## src/rtl/gyrator_array_dsp.sv

```systemverilog
// Multi-channel fixed-point gyrator / dual-conductance engine with one shared multiplier.
// Optional saturation statistics counter enabled by defining GYR_STATS_EN.
module gyrator_array_dsp #(
    parameter int            NCH      = 4,
    parameter int            DW       = 16,
    parameter int            GW       = 16,
    parameter int            FRAC     = 12,
    parameter logic [GW-1:0] GAIN_RST = 'h1000,
    parameter int            CW       = (NCH > 1) ? $clog2(NCH) : 1
) (
    input  logic                 clk,
    input  logic                 rst_n,
    input  logic                 cfg_we,
    input  logic [CW-1:0]        cfg_ch,
    input  logic [GW-1:0]        cfg_gain,
    input  logic                 cfg_mode,
    input  logic                 s_valid,
    output logic                 s_ready,
    input  logic [CW-1:0]        s_ch,
    input  logic signed [DW-1:0] s_v1,
    input  logic signed [DW-1:0] s_v2,
    output logic                 m_valid,
    input  logic                 m_ready,
    output logic [CW-1:0]        m_ch,
    output logic signed [DW-1:0] m_i1,
    output logic signed [DW-1:0] m_i2,
    output logic                 m_sat,
    output logic                 m_err,
    output logic [15:0]          stat_sat_cnt
);

    localparam int PW = DW + GW;
    localparam int XW = PW + 1;

    typedef enum logic [1:0] {IDLE, MUL1, MUL2, OUT} state_t;

    state_t state, state_nx;

    logic [GW-1:0]        gain_q [NCH];
    logic [NCH-1:0]       mode_q;
    logic [CW-1:0]        ch_q;
    logic signed [DW-1:0] v1_q, v2_q;
    logic signed [GW-1:0] g_q;
    logic                 md_q, err_q;
    logic signed [DW-1:0] i1_q, i2_q;
    logic                 sat1_q, sat2_q;

    logic [31:0] s_ch_w, cfg_ch_w;
    logic        s_ok, cfg_ok;

    assign s_ch_w   = 32'(s_ch);
    assign cfg_ch_w = 32'(cfg_ch);
    assign s_ok     = s_ch_w < 32'(NCH);
    assign cfg_ok   = cfg_ch_w < 32'(NCH);

    assign s_ready = rst_n && (state == IDLE);

    always_ff @(posedge clk or negedge rst_n) begin
        if (!rst_n) state <= IDLE;
        else        state <= state_nx;
    end

    always_comb begin
        state_nx = state;
        unique case (state)
            IDLE: if (s_valid) state_nx = MUL1;
            MUL1: state_nx = MUL2;
            MUL2: state_nx = OUT;
            OUT:  if (m_ready) state_nx = IDLE;
            default: state_nx = IDLE;
        endcase
    end

    // MUL1 produces i1, MUL2 produces i2; gyrator mode swaps operands and negates i2
    logic signed [DW-1:0] opnd;
    logic signed [PW-1:0] prod;
    logic signed [XW-1:0] prod_x, rnd, shr;
    logic                 neg, sat;
    logic signed [DW-1:0] res;

    always_comb begin
        if (state == MUL1) opnd = md_q ? v1_q : v2_q;
        else               opnd = md_q ? v2_q : v1_q;
        neg    = (state == MUL2) && !md_q;
        prod   = g_q * opnd;
        prod_x = neg ? -{prod[PW-1], prod} : {prod[PW-1], prod};
        rnd    = prod_x + (XW'(1) << (FRAC - 1));
        shr    = rnd >>> FRAC;
        sat    = !((&shr[XW-1:DW-1]) || !(|shr[XW-1:DW-1]));
        if (!sat)            res = shr[DW-1:0];
        else if (shr[XW-1])  res = {1'b1, {(DW-1){1'b0}}};
        else                 res = {1'b0, {(DW-1){1'b1}}};
    end

    always_ff @(posedge clk or negedge rst_n) begin
        if (!rst_n) begin
            for (int k = 0; k < NCH; k++) gain_q[k] <= GAIN_RST;
            mode_q <= '0;
        end else if (cfg_we && cfg_ok) begin
            gain_q[cfg_ch] <= cfg_gain;
            mode_q[cfg_ch] <= cfg_mode;
        end
    end

    always_ff @(posedge clk or negedge rst_n) begin
        if (!rst_n) begin
            ch_q   <= '0;
            v1_q   <= '0;
            v2_q   <= '0;
            g_q    <= '0;
            md_q   <= 1'b0;
            err_q  <= 1'b0;
            i1_q   <= '0;
            i2_q   <= '0;
            sat1_q <= 1'b0;
            sat2_q <= 1'b0;
        end else begin
            unique case (state)
                IDLE: if (s_valid) begin
                    ch_q  <= s_ch;
                    v1_q  <= s_v1;
                    v2_q  <= s_v2;
                    err_q <= !s_ok;
                    // zero gain on a bad channel forces zero, unsaturated currents
                    g_q   <= s_ok ? gain_q[s_ch] : '0;
                    md_q  <= s_ok ? mode_q[s_ch] : 1'b0;
                end
                MUL1: begin
                    i1_q   <= res;
                    sat1_q <= sat;
                end
                MUL2: begin
                    i2_q   <= res;
                    sat2_q <= sat;
                end
                default: ;
            endcase
        end
    end

    assign m_valid = (state == OUT);
    assign m_ch    = ch_q;
    assign m_i1    = i1_q;
    assign m_i2    = i2_q;
    assign m_sat   = sat1_q | sat2_q;
    assign m_err   = err_q;

`ifdef GYR_STATS_EN
    logic [15:0] sat_cnt_q;

    always_ff @(posedge clk or negedge rst_n) begin
        if (!rst_n)
            sat_cnt_q <= '0;
        else if (m_valid && m_ready && m_sat && sat_cnt_q != 16'hFFFF)
            sat_cnt_q <= sat_cnt_q + 16'd1;
    end

    assign stat_sat_cnt = sat_cnt_q;
`else
    assign stat_sat_cnt = '0;
`endif

endmodule

```

## config.mk

```make
export PLATFORM = ihp-sg13g2
export DESIGN_NAME = gyrator_array_dsp
export DESIGN_NICKNAME = d
export VERILOG_FILES = /design/src/rtl/gyrator_array_dsp.sv
export SDC_FILE = /design/constraint.sdc
export NUM_CORES = 1
export LEC_CHECK = 0
export ABC_AREA = 1
export ABC_CLOCK_PERIOD_IN_PS = 5000
export BUFFER_PORTS_ARGS = -buffer_cell sg13g2_buf_2
export CAP_MARGIN = 25
export CORE_ASPECT_RATIO = 1.1
export CORE_MARGIN = 20
export CORE_UTILIZATION = 50
export DETAILED_ROUTE_END_ITERATION = 12
export GPL_ROUTABILITY_DRIVEN = 0
export PLACE_DENSITY = 0.79
export SETUP_SLACK_MARGIN = 0.4
export SLEW_MARGIN = 5
export SYNTH_ARGS = -nofsm -noshare
export SYNTH_HDL_FRONTEND = slang
export SYNTH_SLANG_ARGS = --single-unit
```

## constraint.sdc

```tcl
create_clock -name clk -period 5 [get_ports clk]
set_input_delay 0 -clock clk [delete_from_list [all_inputs] [get_ports clk]]
set_output_delay 0 -clock clk [all_outputs]
set_load 0.01 [all_outputs]
```

==> flow_metrics.env, run 1 <==
export IMPL_outcome="finished, violations left"
export IMPL_violations="max-fanout violations, negative setup slack"
export IMPL_ctsRootBufferMaster="buf_8"
export IMPL_dr_first_iter_drc_count=920
export IMPL_syn_to_final_growth_pct=15.79
export IMPL_hold_violations=0
export IMPL_worst_setup_path_endpoint="m_i2[4]$_DFFE_PN0P_"
export IMPL_grt_antenna_before_repair=0
export IMPL_clk_pin_slew_worst_paths_ns=0.03
export IMPL_final_antenna_net_count=0
export IMPL_drive_above_1_share_pct=14.01
export IMPL_regToRegEndpoint="m_i2[4]$_DFFE_PN0P_"
export IMPL_critPathSlowestCell="dfrbpq_2"
export IMPL_cp_end_kind="flip-flop"
export IMPL_topRoutingLayerUsed="Metal5"
export IMPL_pins_over_their_fanout_limit=1
export IMPL_ctsHtreeMaxLevel=5
export IMPL_vias_per_cell=5.589
export IMPL_yosysMostFrequentCell="nand2_1"
export IMPL_timing_reg2reg_worst_path_depth=65
export IMPL_global_route_wire_length_before_repair_mm=109.3
export IMPL_worst_endpoint_arrival_ns=5.60
export IMPL_dieArea_um2=92390
export IMPL_synth_ff_type="dfrbpq_1"
export IMPL_criticalPathCategory="flip-flop to flip-flop"
export IMPL_synthesis_instances=2950
export IMPL_syn_mean_instance_area_um2=11.81
export IMPL_io_buffer_count=94
export IMPL_metal4WireLength_mm=3.816
export IMPL_metal3_length_mm=30.34
export IMPL_timing_final_ws_setup_ns=-0.3433
export IMPL_cts_tree="built"
export IMPL_reg2reg_from="state[1]$_DFFE_PN0P_"
export IMPL_cts_buffer_depth=3
export IMPL_clock_latency_late_sink_ns=0.38
export IMPL_yosys_area_top_type="dfrbpq_1"
export IMPL_wirelength_mm=70.09
export IMPL_grt_pass1_vias=18480
export IMPL_fin_crit_period_ns=5.343
export IMPL_die_x_um=291.6
export IMPL_post_synth_instance_area_um2=34830
export IMPL_grt_usage_pct=9.610
export IMPL_preCtsSetupSlack_ns=-0.2545
export IMPL_nets=3489
export IMPL_worstHoldPathCells=4
export IMPL_netlist_cell_type_count=35
export IMPL_numCtsBuffers=49
export IMPL_hpwlAfterDp_mm=53.02
export IMPL_worst_endpoint_required_ns=5.25
export IMPL_residual_overflow_from_global_routing=0
export IMPL_wl_per_cell_um=20.40
export IMPL_fin_skew_ns=0.02214
export IMPL_pin_slew_with_the_least_headroom_to_its_limit_ns=0.4078
export IMPL_synthesis_warning_total=1
export IMPL_taps=0
export IMPL_cts_sink_count=155
export IMPL_final_max_slew_violation_count=0
export IMPL_max_cap_viol_count=0
export IMPL_floorplan_initialDensity_pct=50.97
export IMPL_core_area_um2=68320
export IMPL_route_detailed_drc=0
export IMPL_critical_path_top_cell_by_count="buf_1"
export IMPL_critical_path_max_stage_delay_ns=0.19
export IMPL_vias=19200
export IMPL_min_delay_path_class="input pin to flip-flop"
export IMPL_grt_max_degree=17
export IMPL_seq_area_frac_synth_pct=21.80
export IMPL_post_synth_main_area_contributors="dfrbpq_1 (22%), xor2_1 (11%), xnor2_1 (10%)"
export IMPL_crit_start="state[1]$_DFFE_PN0P_"
export IMPL_synth_seq_cells=155
export IMPL_floorplan_io_pins=112
export IMPL_max_slew_margin_pct=83.74
export IMPL_firstDrtPassIters=5
export IMPL_setup_reg_to_reg_worst_slack_ns=-0.34
export IMPL_path_max_fanout=5
export IMPL_start_kind="flip-flop"
export IMPL_routedLengthmetal2_mm=35.93
export IMPL_clock_fmax_ghz=0.1872
export IMPL_timing_final_setup_violations=34
export IMPL_unrepaired_setup_endpoints_after_global_routing="true"
export IMPL_finalCritPeriodShare_pct=106.9
export IMPL_die_y_um=316.8
export IMPL_hold_ws_ns=0.06002
export IMPL_fp_row_count=72
export IMPL_share_of_the_synthesized_area_in_the_top_cell_type_pct=21.80
export IMPL_ys_top_cells_by_count="nand2_1 (455), nor2_1 (280), xor2_1 (268), xnor2_1 (242), inv_1 (234)"
through the flow:
stage	setup TNS [ns]	instances	area, um2	util, %
after floorplan	0	2966	34950	-
final	-9.802	3435	40330	59.02
after global routing	-28.46	3434	40320	59.01
after detailed placement	-6.712	3131	35890	52.52
after CTS	-1.175	3371	39630	58.01
after global placement	-3.993	3131	35890	52.52
logic make-up after synthesis:
logic type | Yosys count | share of synthesized area (%)
and+or+nand+nor | 1421 | 34.47
xor gates and xnor gates | 510 | 21.26
AOI/OAI and AO/OA | 438 | 12.34
buffers and inverters | 397 | 8.643
DFF | 155 | 21.80
muxes | 28 | 1.459
other | 1 | 0.02084
cell usage in the layout, fill, tap and decap left out:
master | netlist | layout
a21o_1 | 72 | 72
a21oi_1 | 202 | 193
a21oi_2 | 7 | 16
a22oi_1 | 14 | 14
and2_1 | 72 | 68
and2_2 | 0 | 4
antennanp | 0 | 1
buf_1 | 91 | 343
buf_16 | 3 | 16
buf_2 | 15 | 132
buf_4 | 22 | 7
buf_8 | 13 | 46
dfrbpq_1 | 155 | 152
dfrbpq_2 | 0 | 3
dlygate4sd3_1 | 0 | 63
inv_1 | 234 | 231
inv_2 | 12 | 18
inv_4 | 5 | 7
inv_8 | 2 | 2
mux2_1 | 28 | 28
nand2_1 | 455 | 423
nand2_2 | 114 | 146
nand2b_1 | 117 | 114
nand2b_2 | 10 | 13
nand3_1 | 191 | 191
nand3b_1 | 10 | 10
nand4_1 | 1 | 1
nor2_1 | 280 | 264
nor2_2 | 28 | 44
nor2b_1 | 108 | 106
nor2b_2 | 24 | 26
nor3_1 | 3 | 3
nor3_2 | 1 | 1
o21ai_1 | 143 | 143
or2_1 | 6 | 6
or3_1 | 1 | 1
tielo | 1 | 17
xnor2_1 | 242 | 242
xor2_1 | 268 | 268
critical path: cells and delay by family (launching register included):
family | cells | cell delay, ns
xor+xnor | 2 | 0.21
simple gates | 26 | 2.00
flops | 1 | 0.19
buf+inv | 31 | 2.29
compound gates | 6 | 0.47
layout make-up:
cell class	instances	area [um2]
antenna	1	5.443
inverter	253	1473
tie	17	123.4
timing repair buffer	558	5124
multi-input combinational	2397	24470
clock inverter	5	27.22
fill	3787	28000
sequential	155	7599
clock buffer	49	1504
sequential cells by signal, summed over array words and instances (netlist names):
register	count
gain_q	64
g_q	16
m_i1	16
m_i2	16
v1_q	16
v2_q	16
mode_q	4
m_ch	2
state	2
md_q	1
sat1_q	1
sat2_q	1
layer usage:
| layer | global-route usage (%) | vias to the layer above |
|---|---|---|
| Metal5 | 0 | - |
| Metal3 | 15.52 | 536 |
| Metal2 | 23.34 | 8350 |
| Metal4 | 0.4659 | 6 |
| Metal1 | - | 10310 |
how the worst min path moves through the flow:
| stage | endpoint | startpoint |
|---|---|---|
| 2_1_floorplan | s_ready | rst_n |
| 3_3_place_gp | v2_q[0]$_DFFE_PN0P_ | s_v2[0] |
| 3_5_place_dp | gain_q[44]$_DFFE_PN1P_ | cfg_gain[12] |
| 4_1_cts | g_q[6]$_DFFE_PN0P_ | s_ch[0] |
| 5_1_grt | g_q[6]$_DFFE_PN0P_ | s_ch[0] |
| 6_report | g_q[6]$_DFFE_PN0P_ | s_ch[0] |
what timing repair did:
item	CTS	global route
cloned	0	0
pin swaps	91	86
hold endpoints to repair	109	0
setup buffers	123	63
endpoints found under the setup margin	34	34
hold buffers	63	0
gates resized for setup	59	52
Power of run 1 is left out: the tool's default activity adds up to more than one toggle a clock period on the data nets, which glitch-free logic cannot reach.
==> run 2, diff against run 1 <==
--- a/config.mk
+++ b/config.mk
@@ -5,7 +5,6 @@
 export SDC_FILE = /design/constraint.sdc
 export NUM_CORES = 1
 export LEC_CHECK = 0
-export ABC_AREA = 1
 export ABC_CLOCK_PERIOD_IN_PS = 5000
 export BUFFER_PORTS_ARGS = -buffer_cell sg13g2_buf_2
 export CAP_MARGIN = 25
@@ -14,7 +13,7 @@
 export CORE_UTILIZATION = 50
 export DETAILED_ROUTE_END_ITERATION = 12
 export GPL_ROUTABILITY_DRIVEN = 0
-export PLACE_DENSITY = 0.79
+export PLACE_DENSITY = 0.78
 export SETUP_SLACK_MARGIN = 0.4
 export SLEW_MARGIN = 5
 export SYNTH_ARGS = -nofsm -noshare
==> run 2 against run 1 <==
The run still ends with max-fanout violations, negative setup slack unresolved. Critical path type unchanged. Register-to-register slack got worse by 0.54 ns. Worst hold slack lost 0.042 ns. Sequential share of layout area fell by 6.1 points. Area after synthesis grew 32%. Highest routed layer unchanged. Wire length grew 100%.
==> flow_metrics.env, run 2 <==
export IMPL_outcome="finished, violations left"
export IMPL_violations="max-fanout violations, negative setup slack"
export IMPL_place_inst=4913
export IMPL_cp_end_kind="flip-flop"
export IMPL_cts_tree="built"
export IMPL_layout_cells_most_common_list="buf_1 (1457), o21ai_1 (450), xnor2_1 (370)"
export IMPL_timing_final_ws_setup_ns=-0.8808
export IMPL_final_antenna_net_count=0
export IMPL_multiInputGateArea_um2=33940
export IMPL_clk_pin_slew_worst_paths_ns=0.03
export IMPL_route_detailed_drc=0
export IMPL_yosysMostFrequentCell="o21ai_1"
export IMPL_synth_ff_type="dfrbpq_1"
export IMPL_fp_row_count=83
export IMPL_die_x_um=328.6
export IMPL_global_route_wire_length_before_repair_mm=202.8
export IMPL_max_cap_viol_count=0
export IMPL_residual_overflow_from_global_routing=0
export IMPL_clock_latency_late_sink_ns=0.31
export IMPL_crit_start="md_q$_DFFE_PN0P_"
export IMPL_final_max_slew_violation_count=0
export IMPL_wl_per_cell_um=26.78
export IMPL_non_filler_cell_area_final_um2=59770
export IMPL_layout_cells_non_filler=5226
export IMPL_die_y_um=357.5
export IMPL_worst_endpoint_arrival_ns=6.05
export IMPL_synthesis_instances=3810
export IMPL_dr_first_iter_drc_count=3184
export IMPL_critical_path_max_stage_delay_ns=0.29
export IMPL_numCtsBuffers=49
export IMPL_taps=0
export IMPL_clock_fmax_ghz=0.1700
export IMPL_syn_to_final_growth_pct=30.46
export IMPL_regToRegEndpoint="m_i2[2]$_DFFE_PN0P_"
export IMPL_min_delay_path_class="input pin to async pin"
export IMPL_max_ffs_per_register=64
export IMPL_sequential_cell_area_um2=7597
export IMPL_critPathSlowestCell="a221oi_1"
export IMPL_mostFrequentLayoutCell="buf_1"
export IMPL_post_synth_main_area_contributors="dfrbpq_1 (17%), xnor2_1 (12%), o21ai_1 (8.9%)"
export IMPL_grt_max_degree=17
export IMPL_ctsRootBufferMaster="buf_16"
export IMPL_worst_setup_path_endpoint="m_i2[2]$_DFFE_PN0P_"
export IMPL_path_max_fanout=8
export IMPL_start_kind="flip-flop"
export IMPL_floorplan_initialDensity_pct=50.71
export IMPL_yosys_area_top_type="dfrbpq_1"
export IMPL_top_register_by_number_of_flip_flops="gain_q"
export IMPL_pins_over_their_fanout_limit=1
export IMPL_cts_sink_count=155
export IMPL_fin_skew_ns=0.02875
export IMPL_grt_pass1_vias=30490
export IMPL_share_of_the_synthesized_area_in_the_top_cell_type_pct=16.57
export IMPL_timing_final_setup_violations=34
export IMPL_unrepaired_setup_endpoints_after_global_routing="true"
export IMPL_pin_slew_with_the_least_headroom_to_its_limit_ns=0.6738
export IMPL_floorplan_io_pins=112
export IMPL_setup_reg_to_reg_worst_slack_ns=-0.88
export IMPL_grt_antenna_before_repair=0
export IMPL_fillerInstances=4487
export IMPL_grt_usage_pct=14.46
export IMPL_ctsHtreeMaxLevel=5
export IMPL_io_buffer_count=94
export IMPL_max_slew_margin_pct=73.13
export IMPL_critical_path_top_cell_by_count="buf_1"
export IMPL_timing_reg2reg_worst_path_depth=42
export IMPL_syn_mean_instance_area_um2=12.03
export IMPL_vias_per_cell=6.524
export IMPL_criticalPathCategory="flip-flop to flip-flop"
export IMPL_hpwlAfterDp_mm=99.48
export IMPL_wirelength_mm=140.0
export IMPL_worst_endpoint_required_ns=5.17
export IMPL_post_synth_instance_area_um2=45820
export IMPL_n_antenna_cell=0
export IMPL_hold_violations=0
export IMPL_seq_area_frac_synth_pct=16.57
export IMPL_cts_buffer_depth=3
export IMPL_vias=34100
export IMPL_core_area_um2=90360
export IMPL_fin_crit_period_ns=5.881
export IMPL_placedInstanceArea_um2=54210
export IMPL_synth_seq_cells=155
export IMPL_firstDrtPassIters=7
export IMPL_dieArea_um2=117500
export IMPL_synthesis_warning_total=1
export IMPL_nets=5281
export IMPL_drive_above_1_share_pct=10.31
export IMPL_netlist_cell_type_count=41
export IMPL_ys_top_cells_by_count="o21ai_1 (450), buf_1 (400), xnor2_1 (370), nand2_1 (342), a21oi_1 (268)"
export IMPL_finalSetupTns_ns=-27.29
export IMPL_reg2reg_from="md_q$_DFFE_PN0P_"
export IMPL_finalCritPeriodShare_pct=117.6
export IMPL_hold_ws_ns=0.01814
run 2: cell count changes in the layout (fill, tap and decap cells not counted), sizes merged, moves of 92 or more:
cell,previous run,this run
mux2,28,150
nand3,191,99
inv,258,84
buf,544,1864
xnor2,242,370
nand2,569,344
a22oi,14,112
xor2,268,140
o21ai,143,450
run 2: area by class of cell:
type,instances,area share (%)
clock buffer,49,3.719
clock inverter,5,0.04553
inverter,79,0.7194
multi-input combinational,3052,56.78
sequential,155,12.71
tie,17,0.2064
timing repair buffer,1869,25.82
run 2: worst min-delay path by stage:
stage,startpoint,depth (start not counted),slack [ns],endpoint
2_1_floorplan,rst_n,1,0.07,s_ready
3_3_place_gp,cfg_gain[12],2,0.16,gain_q[44]$_DFFE_PN1P_
3_5_place_dp,cfg_gain[12],2,0.17,gain_q[44]$_DFFE_PN1P_
4_1_cts,rst_n,1,0.007,state[0]$_DFFE_PN0P_
5_1_grt,rst_n,1,0.02,state[0]$_DFFE_PN0P_
6_report,rst_n,1,0.02,state[0]$_DFFE_PN0P_
run 2: critical path: cells and delay by family, from the launching register on:
kind            cells  cell delay, ns
compound gates     12            1.80
xor+xnor            1            0.13
buf+inv            13            1.41
flops               1            0.24
mux                 1            0.17
simple gates       15            2.00
run 2: cell families after synthesis:
group | share of synthesized area (%)
DFF | 16.57
muxes | 7.355
xor gates and xnor gates | 16.16
and+or+nand+nor | 25.50
other | 0.01584
buffers and inverters | 10.63
AOI/OAI and AO/OA | 23.77
run 2: metal layers:
metal | vias to the layer above | part of all wire, % | global-route usage (%) | wire (um)
Metal5 | - | 0.56 | 0.1226 | 779
Metal3 | 2516 | 39 | 20.63 | 54690
Metal2 | 15380 | 45 | 35.60 | 63560
Metal4 | 142 | 15 | 3.386 | 20920
Metal1 | 16060 | - | - | -
run 2: through the flow:
stage          setup WS [ns]  utilization [%]
2_1_floorplan        -0.1879                -
3_3_place_gp         -0.3727            60.00
4_1_cts              -0.5411            64.70
3_5_place_dp         -0.6404            60.00
5_1_grt               -1.301            66.15
6_report             -0.8808            66.15
run 2: what timing repair did:
action,CTS,global route
setup buffers,89,116
pin swaps,125,198
gates resized for setup,89,87
hold endpoints to repair,102,0
setup endpoints to repair,34,34
hold buffers,54,0
Power of run 2 is left out for the same reason.
